<file path="src/rtl/sum_mem_scheduler_if.sv">
// rtl/sum_mem_scheduler_if.sv - request, response and memory-port bundle for sum_mem_scheduler
interface sum_mem_scheduler_if #(
    parameter int AWIDTH = 10,
    parameter int DWIDTH = 32
);
    logic [1:0]        req_valid;
    logic [1:0]        req_ready;
    logic [AWIDTH-1:0] req0_base;
    logic [AWIDTH:0]   req0_size;
    logic [AWIDTH-1:0] req1_base;
    logic [AWIDTH:0]   req1_size;
    logic              resp_valid;
    logic              resp_ready;
    logic              resp_id;
    logic [DWIDTH-1:0] resp_sum;
    logic              mem_en;
    logic [AWIDTH-1:0] mem_addr;
    logic [DWIDTH-1:0] mem_rdata;

    // Board-level control plus the memory itself
    modport master (
        output req_valid, req0_base, req0_size, req1_base, req1_size,
        output resp_ready, mem_rdata,
        input  req_ready, resp_valid, resp_id, resp_sum, mem_en, mem_addr
    );

    modport slave (
        input  req_valid, req0_base, req0_size, req1_base, req1_size,
        input  resp_ready, mem_rdata,
        output req_ready, resp_valid, resp_id, resp_sum, mem_en, mem_addr
    );
endinterface

</file>
<file path="src/rtl/sum_mem_scheduler.sv">
// rtl/sum_mem_scheduler.sv - round-robin two-requester summing scheduler over one sync-read memory port
// Optional resp_cycles_o latency report is built when SUM_SCHED_CYCLES_EN is defined.
module sum_mem_scheduler #(
    parameter int AWIDTH = 10,
    parameter int DWIDTH = 32,
    parameter int DEPTH  = 1024
) (
    input  logic                  clk_i,
    input  logic                  reset_n_i,
    sum_mem_scheduler_if.slave    bus,
`ifdef SUM_SCHED_CYCLES_EN
    output logic [31:0]           resp_cycles_o,
`endif
    output logic                  busy_o
);
    typedef enum logic [1:0] {IDLE, READ, DRAIN, RESP} state_t;

    localparam logic [AWIDTH:0] DEPTH_W = (AWIDTH+1)'(DEPTH);

    state_t            state_q;
    logic [AWIDTH-1:0] addr_q;
    logic [AWIDTH:0]   rem_q;
    logic              mem_en_q;
    logic              rvalid_q;
    logic [DWIDTH-1:0] acc_q;
    logic [DWIDTH-1:0] resp_sum_q;
    logic              resp_valid_q;
    logic              resp_id_q;
    logic              last_q;
    logic              holdoff_q;

    logic              grant_id;
    logic [1:0]        grant;
    logic              accept;
    logic [AWIDTH-1:0] sel_base;
    logic [AWIDTH:0]   sel_size;
    logic [AWIDTH:0]   size_c;

    // Contended grant goes to whoever was not served last; holdoff blocks the first IDLE cycle after a response
    always_comb begin
        grant_id = 1'b0;
        case (bus.req_valid)
            2'b01:   grant_id = 1'b0;
            2'b10:   grant_id = 1'b1;
            2'b11:   grant_id = ~last_q;
            default: grant_id = 1'b0;
        endcase
        grant = 2'b00;
        if (reset_n_i && state_q == IDLE && !holdoff_q && bus.req_valid != 2'b00) begin
            grant = grant_id ? 2'b10 : 2'b01;
        end
    end

    assign accept   = |grant;
    assign sel_base = grant_id ? bus.req1_base : bus.req0_base;
    assign sel_size = grant_id ? bus.req1_size : bus.req0_size;
    assign size_c   = (sel_size > DEPTH_W) ? DEPTH_W : sel_size;

    always_ff @(posedge clk_i or negedge reset_n_i) begin
        if (!reset_n_i) begin
            state_q      <= IDLE;
            addr_q       <= '0;
            rem_q        <= '0;
            mem_en_q     <= 1'b0;
            rvalid_q     <= 1'b0;
            acc_q        <= '0;
            resp_sum_q   <= '0;
            resp_valid_q <= 1'b0;
            resp_id_q    <= 1'b0;
            last_q       <= 1'b1;
            holdoff_q    <= 1'b0;
        end else begin
            rvalid_q  <= mem_en_q;
            holdoff_q <= 1'b0;
            case (state_q)
                IDLE: begin
                    if (accept) begin
                        last_q    <= grant_id;
                        resp_id_q <= grant_id;
                        acc_q     <= '0;
                        if (size_c == '0) begin
                            state_q      <= RESP;
                            resp_valid_q <= 1'b1;
                            resp_sum_q   <= '0;
                        end else begin
                            state_q  <= READ;
                            mem_en_q <= 1'b1;
                            addr_q   <= sel_base;
                            rem_q    <= size_c - 1'b1;
                        end
                    end
                end
                READ: begin
                    if (rvalid_q) begin
                        acc_q <= acc_q + bus.mem_rdata;
                    end
                    if (rem_q == '0) begin
                        state_q  <= DRAIN;
                        mem_en_q <= 1'b0;
                    end else begin
                        addr_q <= addr_q + 1'b1;
                        rem_q  <= rem_q - 1'b1;
                    end
                end
                DRAIN: begin
                    // Data for the last issued address lands here
                    state_q      <= RESP;
                    resp_valid_q <= 1'b1;
                    resp_sum_q   <= acc_q + bus.mem_rdata;
                end
                RESP: begin
                    if (bus.resp_ready) begin
                        state_q      <= IDLE;
                        resp_valid_q <= 1'b0;
                        holdoff_q    <= 1'b1;
                    end
                end
                default: state_q <= IDLE;
            endcase
        end
    end

`ifdef SUM_SCHED_CYCLES_EN
    logic [31:0] cyc_q;
    logic [31:0] resp_cycles_q;

    always_ff @(posedge clk_i or negedge reset_n_i) begin
        if (!reset_n_i) begin
            cyc_q         <= '0;
            resp_cycles_q <= '0;
        end else begin
            if (state_q == IDLE && accept) begin
                cyc_q <= 32'd1;
                if (size_c == '0) begin
                    resp_cycles_q <= 32'd1;
                end
            end else if (state_q == READ && cyc_q != '1) begin
                cyc_q <= cyc_q + 32'd1;
            end
            if (state_q == DRAIN) begin
                resp_cycles_q <= (cyc_q == '1) ? cyc_q : cyc_q + 32'd1;
            end
        end
    end

    assign resp_cycles_o = resp_cycles_q;
`endif

    assign bus.req_ready  = grant;
    assign bus.resp_valid = resp_valid_q;
    assign bus.resp_id    = resp_id_q;
    assign bus.resp_sum   = resp_sum_q;
    assign bus.mem_en     = mem_en_q;
    assign bus.mem_addr   = addr_q;
    assign busy_o         = (state_q != IDLE);
endmodule

</file>
<file path="src/flat_wrapper.sv">
// flat-port wrapper written by rule: the top's interface ports become plain ports
module sum_mem_scheduler_flat 
#(
    parameter int AWIDTH = 10,
    parameter int DWIDTH = 32,
    parameter int DEPTH  = 1024
)
  (clk_i, reset_n_i, busy_o, bus_req_valid, bus_req0_base, bus_req0_size, bus_req1_base, bus_req1_size, bus_resp_ready, bus_mem_rdata, bus_req_ready, bus_resp_valid, bus_resp_id, bus_resp_sum, bus_mem_en, bus_mem_addr);
  sum_mem_scheduler_if #(.AWIDTH(AWIDTH), .DWIDTH(DWIDTH)) bus_i ();
  input  logic clk_i;
  input  logic reset_n_i;
  output logic busy_o;
  input wire logic [$bits(bus_i.req_valid)-1:0] bus_req_valid;
  input wire logic [$bits(bus_i.req0_base)-1:0] bus_req0_base;
  input wire logic [$bits(bus_i.req0_size)-1:0] bus_req0_size;
  input wire logic [$bits(bus_i.req1_base)-1:0] bus_req1_base;
  input wire logic [$bits(bus_i.req1_size)-1:0] bus_req1_size;
  input wire logic [$bits(bus_i.resp_ready)-1:0] bus_resp_ready;
  input wire logic [$bits(bus_i.mem_rdata)-1:0] bus_mem_rdata;
  output wire logic [$bits(bus_i.req_ready)-1:0] bus_req_ready;
  output wire logic [$bits(bus_i.resp_valid)-1:0] bus_resp_valid;
  output wire logic [$bits(bus_i.resp_id)-1:0] bus_resp_id;
  output wire logic [$bits(bus_i.resp_sum)-1:0] bus_resp_sum;
  output wire logic [$bits(bus_i.mem_en)-1:0] bus_mem_en;
  output wire logic [$bits(bus_i.mem_addr)-1:0] bus_mem_addr;
  assign bus_i.req_valid = bus_req_valid;
  assign bus_i.req0_base = bus_req0_base;
  assign bus_i.req0_size = bus_req0_size;
  assign bus_i.req1_base = bus_req1_base;
  assign bus_i.req1_size = bus_req1_size;
  assign bus_i.resp_ready = bus_resp_ready;
  assign bus_i.mem_rdata = bus_mem_rdata;
  assign bus_req_ready = bus_i.req_ready;
  assign bus_resp_valid = bus_i.resp_valid;
  assign bus_resp_id = bus_i.resp_id;
  assign bus_resp_sum = bus_i.resp_sum;
  assign bus_mem_en = bus_i.mem_en;
  assign bus_mem_addr = bus_i.mem_addr;
  sum_mem_scheduler #(.AWIDTH(AWIDTH), .DWIDTH(DWIDTH), .DEPTH(DEPTH)) u_core (.clk_i(clk_i), .reset_n_i(reset_n_i), .bus(bus_i), .busy_o(busy_o));
endmodule
</file>
<file path="config.mk">
export PLATFORM = asap7
export DESIGN_NAME = sum_mem_scheduler_flat
export DESIGN_NICKNAME = d
export VERILOG_FILES = /design/src/rtl/sum_mem_scheduler_if.sv /design/src/rtl/sum_mem_scheduler.sv /design/src/flat_wrapper.sv
export SDC_FILE = /design/constraint.sdc
export NUM_CORES = 1
export LEC_CHECK = 0
export ABC_AREA = 1
export BUFFER_PORTS_ARGS = -buffer_cell BUFx2_ASAP7_75t_R
export CORE_ASPECT_RATIO = 0.6
export CORE_UTILIZATION = 52
export CORNER = WC
export CTS_BUF_LIST = BUFx8_ASAP7_75t_R
export CTS_CLUSTER_SIZE = 10
export DETAILED_ROUTE_END_ITERATION = 12
export GPL_TIMING_DRIVEN = 0
export PLACE_DENSITY = 0.73
export SLEW_MARGIN = 30
export SYNTH_ARGS = -nofsm -noshare
export SYNTH_HDL_FRONTEND = slang
export SYNTH_SLANG_ARGS = --single-unit
</file>
<file path="constraint.sdc">
# times in ps, capacitances in fF
create_clock -name clk_i -period 756 [get_ports clk_i]
set_clock_uncertainty 10 [all_clocks]
set_input_delay 75.6 -clock clk_i [delete_from_list [all_inputs] [get_ports clk_i]]
set_output_delay 75.6 -clock clk_i [all_outputs]
set_load 2 [all_outputs]
</file>
# After elaboration in Yosys (flattened, before gate mapping)
# Index checks and enable logic that the tools add are counted.
[classes]
add_sub_neg = 4
mul = 0
n_div = 0
order_cmp = 1
eq_ne = 12
n_shift = 0
n_mux = 35
n_bitwise = 1
reduce_logical = 20
[ops]
columns = ["op", "n"]
rows = [
  ["two-way mux 32 bit", 4],
  ["one-hot mux 32 bit (2 select lines)", 2],
  ["two-way mux 11 bit", 5],
  ["two-way mux 10 bit", 4],
  ["adder 32 bit", 1],
  ["zero test 11 bit", 2],
  ["one-hot mux 11 bit (2 select lines)", 1],
  ["subtractor 11 x 1 -> 11 bit, second input constant", 2],
  ["one-hot mux 10 bit (2 select lines)", 1],
  ["two-way mux 2 bit", 6],
  ["AND reduction 4 bit", 3],
  ["> comparator 11 bit, second input constant", 1],
  ["adder 10 x 1 -> 10 bit, second input constant", 1],
  ["AND reduction 3 bit", 3],
  ["equality test 2 bit, second input constant", 4],
  ["two-way mux 1 bit", 8],
  ["!= test 2 bit, second input constant", 4],
  ["one-hot mux 2 bit (4 select lines)", 1],
  ["nonzero test 2 bit", 4],
  ["!= test 2 x 1 -> 1 bit, second input constant", 3],
  ["one-hot mux 1 bit (2 select lines)", 2],
  ["logical AND 1 bit", 3],
  ["one-hot mux 1 bit (3 select lines)", 1],
  ["nonzero test 3 bit", 1],
  ["other kinds (6)", 6],
]
[totals]
register_bits = 93
latchBits = 0
ramBits = 0
romBits = 0
input_bits = 79
output_inout_bits = 48
wordCells = 84
mem_count = 0

# Depth between registers and ports, before layout
# Gate-level depths: netlist of run 1.
[logic_depth]
word_depth = 9
depth_mapped = 17
ltp_nobuf = 15

# Least setup slack after synthesis of run 1
# OpenSTA, ideal clock, no wires.
[synth_path]
kind = "register to register"
from = "reg u_core.last_q"
to = "reg u_core.rem_q[7]"
setup_ps = 38.8
arrival_time_ps = 534.5
t_required_ps = 707.2
path_slack_ps = 172.7
path_stages_with_launch = 15
path_buffers = 0
period_less_slack_ps = 583.3
path_cell_list = "DFFASRHQNx1 -> INVx1 -> NAND2x1 -> AOI21x1 -> NOR2x1 -> NOR2x1 -> NAND3x1 -> OAI21x1 -> AOI21x1 -> NAND2x2 -> INVx2 -> NAND2x2 -> NOR2x2 -> XOR2x1 -> OAI21x1"
[synth_via]
elab_chain_len = 9
elab_cells_between_ends = 16
cone_classes = "1 x add/sub; 1 x order compare; 2 x eq/ne; 8 x mux; 1 x bitwise; 3 x reduce/logical"
[synth_lines]
columns = ["element", "line", "source"]
rows = [
  ["start, declared", "sum_mem_scheduler.sv:29", "logic last_q;"],
  ["start signal, assigned", "sum_mem_scheduler.sv:78", "last_q <= grant_id;"],
  ["NOT 1 bit (*)", "sum_mem_scheduler.sv:45", "2'b11: grant_id = ~last_q;"],
  ["one-hot mux 1 bit (2 select lines) (*)", "sum_mem_scheduler.sv:42", "case (bus.req_valid)"],
  ["two-way mux 11 bit", "sum_mem_scheduler.sv:56", "assign sel_size = grant_id ? bus.req1_size : bus.req0_size;"],
  ["> comparator 11 bit", "sum_mem_scheduler.sv:57", "assign size_c = (sel_size > DEPTH_W) ? DEPTH_W : sel_size;"],
  ["two-way mux 11 bit", "sum_mem_scheduler.sv:57", ""],
  ["subtractor 11 x 1 -> 11 bit", "sum_mem_scheduler.sv:89", "rem_q <= size_c - 1'b1;"],
  ["two-way mux 11 bit", "sum_mem_scheduler.sv:81", "if (size_c == '0) begin"],
  ["two-way mux 11 bit", "sum_mem_scheduler.sv:77", "if (accept) begin"],
  ["one-hot mux 11 bit (2 select lines)", "sum_mem_scheduler.sv:75", "case (state_q)"],
  ["end signal, assigned", "sum_mem_scheduler.sv:89", ""],
  ["end signal, assigned", "sum_mem_scheduler.sv:102", "rem_q <= rem_q - 1'b1;"],
  ["end, declared", "sum_mem_scheduler.sv:22", "logic [AWIDTH:0] rem_q;"],
]
# Mark *: on every way between the ends. The rest lies on a longest branch, timed or not. The select of a mux whose other input is x is not followed.
# A chain may end at the register's enable or synchronous reset.

# Final worst setup path of run 1
[layout_path]
from = "reg u_core.state_q[1]"
to = "reg u_core.acc_q[7]"
[layout_via]
elab_chain_len = 8
elab_cells_between_ends = 12
cone_classes = "3 x eq/ne; 2 x mux; 7 x reduce/logical"
[layout_lines]
columns = ["element", "line", "source"]
rows = [
  ["start, declared", "sum_mem_scheduler.sv:20", "state_t state_q;"],
  ["start signal, assigned", "sum_mem_scheduler.sv:61", "state_q <= IDLE;"],
  ["start signal, assigned", "sum_mem_scheduler.sv:82", "state_q <= RESP;"],
  ["start signal, assigned", "sum_mem_scheduler.sv:86", "state_q <= READ;"],
  ["zero test 2 bit", "sum_mem_scheduler.sv:49, sum_mem_scheduler.sv:75", ""],
  ["logical AND 1 bit (3 in a row)", "sum_mem_scheduler.sv:49", "if (reset_n_i && state_q == IDLE && !holdoff_q && bus.req_valid != 2'b00) begin"],
  ["two-way mux 2 bit", "sum_mem_scheduler.sv:49", ""],
  ["OR reduction 2 bit", "sum_mem_scheduler.sv:54", "assign accept = |grant;"],
  ["!= test 2 x 1 -> 1 bit (no line)", "n/a", ""],
  ["AND reduction 3 bit (no line)", "n/a", ""],
  ["end signal, assigned", "sum_mem_scheduler.sv:95", "acc_q <= acc_q + bus.mem_rdata;"],
  ["end, declared", "sum_mem_scheduler.sv:25", "logic [DWIDTH-1:0] acc_q;"],
]
# Several ways; a longest one is shown, not always the timed one.

==> results of run 1 <==
cells by family after synthesis:
kind of cell | Yosys count | synth area share
DFF | 93 | 0.335
other | 1 | 0.000416
xor gates and xnor gates | 59 | 0.0902
and+or+nand+nor | 244 | 0.215
adders and majority gates | 6 | 0.00817
AOI/OAI and AO/OA | 248 | 0.261
buffers and inverters | 189 | 0.0910
registers in the layout, indices dropped and copies added, names as in the netlist, 2 cells and up:
signal / count
u_core.bus.resp_sum: 32
u_core.bus.mem_addr: 10
u_core.acc_q: 32
u_core.rem_q: 11
u_core.state_q: 2
cells in the mapped netlist:
| cell type | instances | area, um^2 |
|---|---|---|
| NAND2x1 | 58 | 5.07 |
| XNOR2x2 | 29 | 4.65 |
| DFFASRHQNx1 | 93 | 35.3 |
| AO32x1 | 13 | 1.52 |
| XOR2x1 | 1 | 0.175 |
| AO21x1 | 86 | 7.52 |
| INVx2 | 5 | 0.292 |
| XOR2x2 | 28 | 4.49 |
| OAI21x1 | 44 | 5.13 |
| NOR3x1 | 2 | 0.321 |
| NAND3x2 | 1 | 0.292 |
| NAND3x1 | 4 | 0.642 |
| BUFx3 | 2 | 0.175 |
| AOI22x1 | 4 | 0.583 |
| BUFx6f | 2 | 0.292 |
| OA211x2 | 2 | 0.233 |
| BUFx2 | 25 | 1.82 |
| NOR2x2 | 3 | 0.437 |
| OR2x2 | 2 | 0.175 |
| AO221x1 | 1 | 0.146 |
| FAx1 | 1 | 0.204 |
| OAI22x1 | 30 | 4.37 |
| AOI21x1 | 33 | 3.85 |
| XNOR2x1 | 1 | 0.175 |
| OR3x1 | 10 | 0.875 |
| BUFx12f | 1 | 0.262 |
| AND5x1 | 1 | 0.117 |
| AND4x1 | 3 | 0.306 |
| INVx1 | 154 | 6.74 |
| TIEHIx1 | 1 | 0.0437 |
| AND3x1 | 14 | 1.22 |
| AND2x2 | 63 | 5.51 |
| AO22x1 | 11 | 1.44 |
| AOI221x1 | 2 | 0.408 |
| NOR2x1 | 77 | 6.74 |
| OA21x2 | 22 | 2.25 |
| NAND2x2 | 5 | 0.729 |
| AND2x4 | 1 | 0.146 |
| MAJx2 | 5 | 0.656 |
final cells by class:
class,instances,area [um^2]
fill,1223,73.6
multi-input combinational,557,60.4
sequential,93,35.3
timing repair buffer,130,10.0
inverter,159,7.03
tie,93,4.07
buffer,30,2.55
tap,80,2.33
clock buffer,12,2.10
clock inverter,4,0.365
per-stage QoR:
stage               worst slack [ps]  instance area, um^2
finish                          66.3                  124
global route                    43.2                  124
CTS                             81.6                  124
detailed placement              85.7                  122
global placement                -103                  121
floorplan                        173                  109
layer usage:
metal | track usage | share of wire | up-vias
M7 | 0 | 0 | -
M6 | 0 | 0 | 0
M5 | 0.0217 | 0.030 | 0
M4 | 0.0353 | 0.14 | 90
M3 | 0.165 | 0.38 | 585
M2 | 0.310 | 0.45 | 4388
M1 | - | - | 3074
what timing repair did:
item | 4_1_cts | 5_1_grt
resized for setup | 0 | 0
hold buffers | 1 | 1
endpoints found under the hold margin | 20 | 5
setup buffers | 0 | 0
where the power goes:
part	switching, W	total, W	leakage [nW]	internal, W
Clock	0.0000415	0.0000859	45.6	0.0000443
Combinational	0.000339	0.000619	942	0.000279
Sequential	0.0000375	0.000221	208	0.000183
path summary, 6_finish.rpt:
| path | from | endpoint |
|---|---|---|
| max in group asynchronous | reset_n_i | u_core.last_q |
| min in group asynchronous | reset_n_i | u_core.acc_q[8] |
| worst max-delay path | u_core.state_q[1] | u_core.acc_q[7] |
| worst min-delay path | bus_resp_ready | u_core.holdoff_q |
| worst min register to register | u_core.bus.resp_sum[14] | u_core.bus.resp_sum[14] |
| worst max register to register | u_core.state_q[1] | u_core.acc_q[7] |
==> flow_summary.json, run 1 <==
{
  "io_pins": 127,
  "rows": 40,
  "port-buffer-count": 126,
  "end_kind": "flip-flop",
  "finalMaxSlewViolations": 0,
  "cts.sinks": 93,
  "die_h_um": 13.0,
  "fin_crit_sh": 0.912,
  "clockBufferDepth": 2,
  "path_clk_slew_ps": 27,
  "crit_cells": 10,
  "drtPass1Iterations": 4,
  "ant_nets": 0,
  "drive_gt1_frac": 0.317,
  "synth_cell_types": 39,
  "rsz0062_at_grt": "no",
  "htreeDepth": 3,
  "grt_overflow_total": 0,
  "yosys_warnings": 1,
  "viasPerCell": 7.03,
  "cts_tree": "built",
  "path_buf_inv": 6,
  "worst_path_most_repeated_cell": "NOR2x1",
  "synthCells": 840,
  "setup_violations": 0,
  "clkLatencyLatePin_ps": 81,
  "final_common_cell": "INVx1",
  "status": "complete, no violations",
  "initial_core_util": 0.532,
  "dieArea_um2": 265,
  "ir_worst_vdd_uv": 2460,
  "crit_chain": "BUFx2 > INVx2 > NOR2x1 > INVx2 > BUFx3 > NOR2x1 > NOR2x1 > INVx1 > BUFx3 > OAI22x1",
  "wl_um": 2290,
  "m3_length_um": 862,
  "path_max_fanout": 10,
  "antenna_cells": 0,
  "r2r_setup_slack_ps": 66,
  "dr_total_vias": 8137,
  "wl_m4_um": 325,
  "worst_pin_slew_ps": 166,
  "hold_viol": 0,
  "place_congestion": 0.588,
  "power.leakage_nw": 1200,
  "slowest_stage": "DFFASRHQNx1",
  "critPathArrivalTime_ps": 723,
  "wire_per_inst_um": 1.98,
  "hold_ws_ps": 14.5,
  "clock.fmax_mhz": 1450,
  "drc_errors": 0,
  "synth_area_per_cell_um2": 0.125,
  "relSlewSlack": 0.481,
  "critPathMaxStageDelay_ps": 86,
  "synth_area_um2": 105,
  "period_minus_slack_ps": 690,
  "stdcell_count": 1158,
  "track_usage": 0.107,
  "core_um2": 198,
  "critical-path-top-delay-family": "buffers and inverters",
  "layout_common_cells": "154 x INVx1, 152 x BUFx2, 93 x DFFASRHQNx1, 93 x TIEHIx1, 86 x AO21x1",
  "cap_viol_max_count": 0,
  "dr.first_iter.drc_count": 152,
  "synth_seq_cells": 93,
  "grt_pass1_vias": 7176,
  "p_per_area_mw_per_mm2": 7460,
  "dp.cells": 1140,
  "worstPathRequired_ps": 790,
  "fp.dieW_um": 20.4,
  "hold_path_depth": 2,
  "finish.utilization": 0.628,
  "cts_buffers": 9,
  "cp-start-kind": "flip-flop",
  "nets": 1153,
  "m2_length_um": 1030,
  "root_buffer": "BUFx8",
  "grt_max_degree": 40,
  "synth_seq_area_share": 0.335,
  "synthToLayoutAreaGrowth_pct": 17.9,
  "detailed_place_hpwl_um": 1880,
  "grt_pass1_wl_um": 3580,
  "finalSetupTns_ps": 0,
  "power_w": 0.000925,
  "hold_path_class": "in -> reg",
  "reg2reg_depth": 10,
  "critPathKind": "reg -> reg"
}
No activity file was read; power rests on OpenSTA's default activity.
==> run 2, diff against run 1 <==
==> constraint.sdc (replaced) <==
# times in ps, capacitances in fF
create_clock -name clk_i -period 756 [get_ports clk_i]
set_clock_uncertainty 10 [all_clocks]
set_input_delay 151.2 -clock clk_i [delete_from_list [all_inputs] [get_ports clk_i]]
set_output_delay 151.2 -clock clk_i [all_outputs]
set_load 2 [all_outputs]
==> flow_summary.json, run 2 (synthesis results as in run 1) <==
{
  "drtPass1Iterations": 4,
  "multi_input_area_um2": 60.4,
  "seqCellArea_um2": 35.3,
  "status": "complete, no violations",
  "path_clk_slew_ps": 28,
  "cp-start-kind": "flip-flop",
  "hold_path_class": "in -> async",
  "finalMaxSlewViolations": 0,
  "post_dp_cell_area_um2": 122,
  "fp.dieW_um": 20.4,
  "fin_crit_sh": 0.913,
  "worstPathRequired_ps": 790,
  "end_kind": "flip-flop",
  "viasPerCell": 7.08,
  "root_buffer": "BUFx8",
  "path_max_fanout": 10,
  "clock.fmax_mhz": 1450,
  "p_int_w": 0.000506,
  "worst_path_most_repeated_cell": "NOR2x1",
  "track_usage": 0.107,
  "slowest_stage": "DFFASRHQNx1",
  "grt_pass1_wl_um": 3580,
  "final_common_cell": "INVx1",
  "p_per_area_mw_per_mm2": 7460,
  "io_pins": 127,
  "critPathMaxStageDelay_ps": 86,
  "drive_gt1_frac": 0.316,
  "critPathArrivalTime_ps": 723,
  "antenna_cells": 0,
  "path_buf_inv": 6,
  "die_h_um": 13.0,
  "initial_core_util": 0.532,
  "switching_share": 0.452,
  "dr_total_vias": 8183,
  "power.leakage_nw": 1190,
  "p_switching_w": 0.000418,
  "r2r_setup_slack_ps": 66,
  "grt_max_degree": 40,
  "wire_per_inst_um": 1.99,
  "worst_pin_slew_ps": 166,
  "layout_common_cells": "154 x INVx1, 150 x BUFx2, 93 x DFFASRHQNx1, 93 x TIEHIx1, 86 x AO21x1",
  "synthToLayoutAreaGrowth_pct": 17.8,
  "cts_resized": 0,
  "critical-path-top-delay-family": "buffers and inverters",
  "wl_um": 2300,
  "dieArea_um2": 265,
  "place_congestion": 0.588,
  "critPathKind": "reg -> reg",
  "power_w": 0.000925,
  "fillers": 1222,
  "rsz0062_at_grt": "no",
  "cts.sinks": 93,
  "hold_viol": 0,
  "port-buffer-count": 126,
  "ant_nets": 0,
  "cts_setup_buffers": 0,
  "cts_buffers": 9,
  "setup_violations": 0,
  "rows": 40,
  "clockBufferDepth": 2,
  "period_minus_slack_ps": 690,
  "drc_errors": 0,
  "relSlewSlack": 0.480,
  "core_um2": 198,
  "nets": 1151,
  "detailed_place_hpwl_um": 1880,
  "postLayoutCellArea_um2": 124,
  "cts_tree": "built",
  "crit_chain": "BUFx2 > INVx2 > NOR2x1 > INVx2 > BUFx3 > NOR2x1 > NOR2x1 > INVx1 > BUFx3 > OAI22x1",
  "combPwrFrac": 0.669,
  "dr.first_iter.drc_count": 156,
  "power_frac_seq": 0.238,
  "ir_worst_vdd_uv": 2460,
  "clkLatencyLatePin_ps": 81,
  "cap_viol_max_count": 0,
  "grt_overflow_total": 0,
  "grt_pass1_vias": 7170,
  "clkPwrFrac": 0.093,
  "htreeDepth": 3,
  "hold_buffers": 0
}
[run 2: cell types whose count changed in the layout (fill, tap and decap cells not counted)]
cell / before / now
BUFx2: 152 / 150
[run 2: power by group through the flow]
stage / combinational, W / clock (W) / sequential [W]
4_1_cts: 0.000619 / 0.0000866 / 0.000220
3_5_place_dp: 0.000617 / 0 / 0.000222
2_1_floorplan: 0.000519 / 0 / 0.000218
3_3_place_gp: 0.000612 / 0 / 0.000222
5_1_grt: 0.000651 / 0.0000903 / 0.000224
6_report: 0.000619 / 0.0000860 / 0.000221
[run 2: cell type report]
| cell class | count | share of cell area |
|---|---|---|
| multi-input combinational | 557 | 0.487 |
| sequential | 93 | 0.284 |
| timing repair buffer | 128 | 0.0798 |
| inverter | 159 | 0.0567 |
| tie | 93 | 0.0328 |
| buffer | 30 | 0.0206 |
| tap | 80 | 0.0188 |
| clock buffer | 12 | 0.0169 |
| clock inverter | 4 | 0.00294 |
[run 2: final timing paths]
kind,startpoint,endpoint,depth (start not counted)
setup / recovery,u_core.state_q[1],u_core.acc_q[7],10
hold / removal,reset_n_i,u_core.acc_q[8],1
setup reg to reg,u_core.state_q[1],u_core.acc_q[7],10
hold reg to reg,u_core.bus.resp_sum[14],u_core.bus.resp_sum[14],1
max in group asynchronous,reset_n_i,u_core.last_q,3
min in group clk_i,u_core.bus.resp_sum[14],u_core.bus.resp_sum[14],1
[run 2: layer usage]
metal | part of all wire | wire length, um | up-vias | GRT usage
M1 | - | - | 3070 | -
M4 | 0.14 | 333 | 90 | 0.0353
M3 | 0.38 | 866 | 624 | 0.165
M7 | 0 | 0 | - | 0
M6 | 0 | 0 | 0 | 0
M5 | 0.030 | 69 | 0 | 0.0217
M2 | 0.45 | 1030 | 4399 | 0.310
[run 2: metrics by stage]
step | setup WS, ps | std cells | hold slack (ps) | util | setup TNS, ps
2_1_floorplan | 127 | 932 | 68.6 | - | 0
3_3_place_gp | -178 | 1138 | 71.8 | 0.611 | -8889
3_5_place_dp | 25.0 | 1140 | 72.8 | 0.615 | 0
4_1_cts | 81.6 | 1156 | 51.7 | 0.627 | 0
5_1_grt | 43.2 | 1156 | 48.1 | 0.627 | 0
6_report | 66.1 | 1156 | 52.3 | 0.627 | 0
[run 2: worst reg2reg max path, stage delays in order (launching register included)]
cell and delay (ps):
DFFASRHQNx1 86, BUFx2 55, INVx2 44, NOR2x1 47, INVx2 52, BUFx3 60
NOR2x1 61, NOR2x1 54, INVx1 73, BUFx3 75, OAI22x1 34
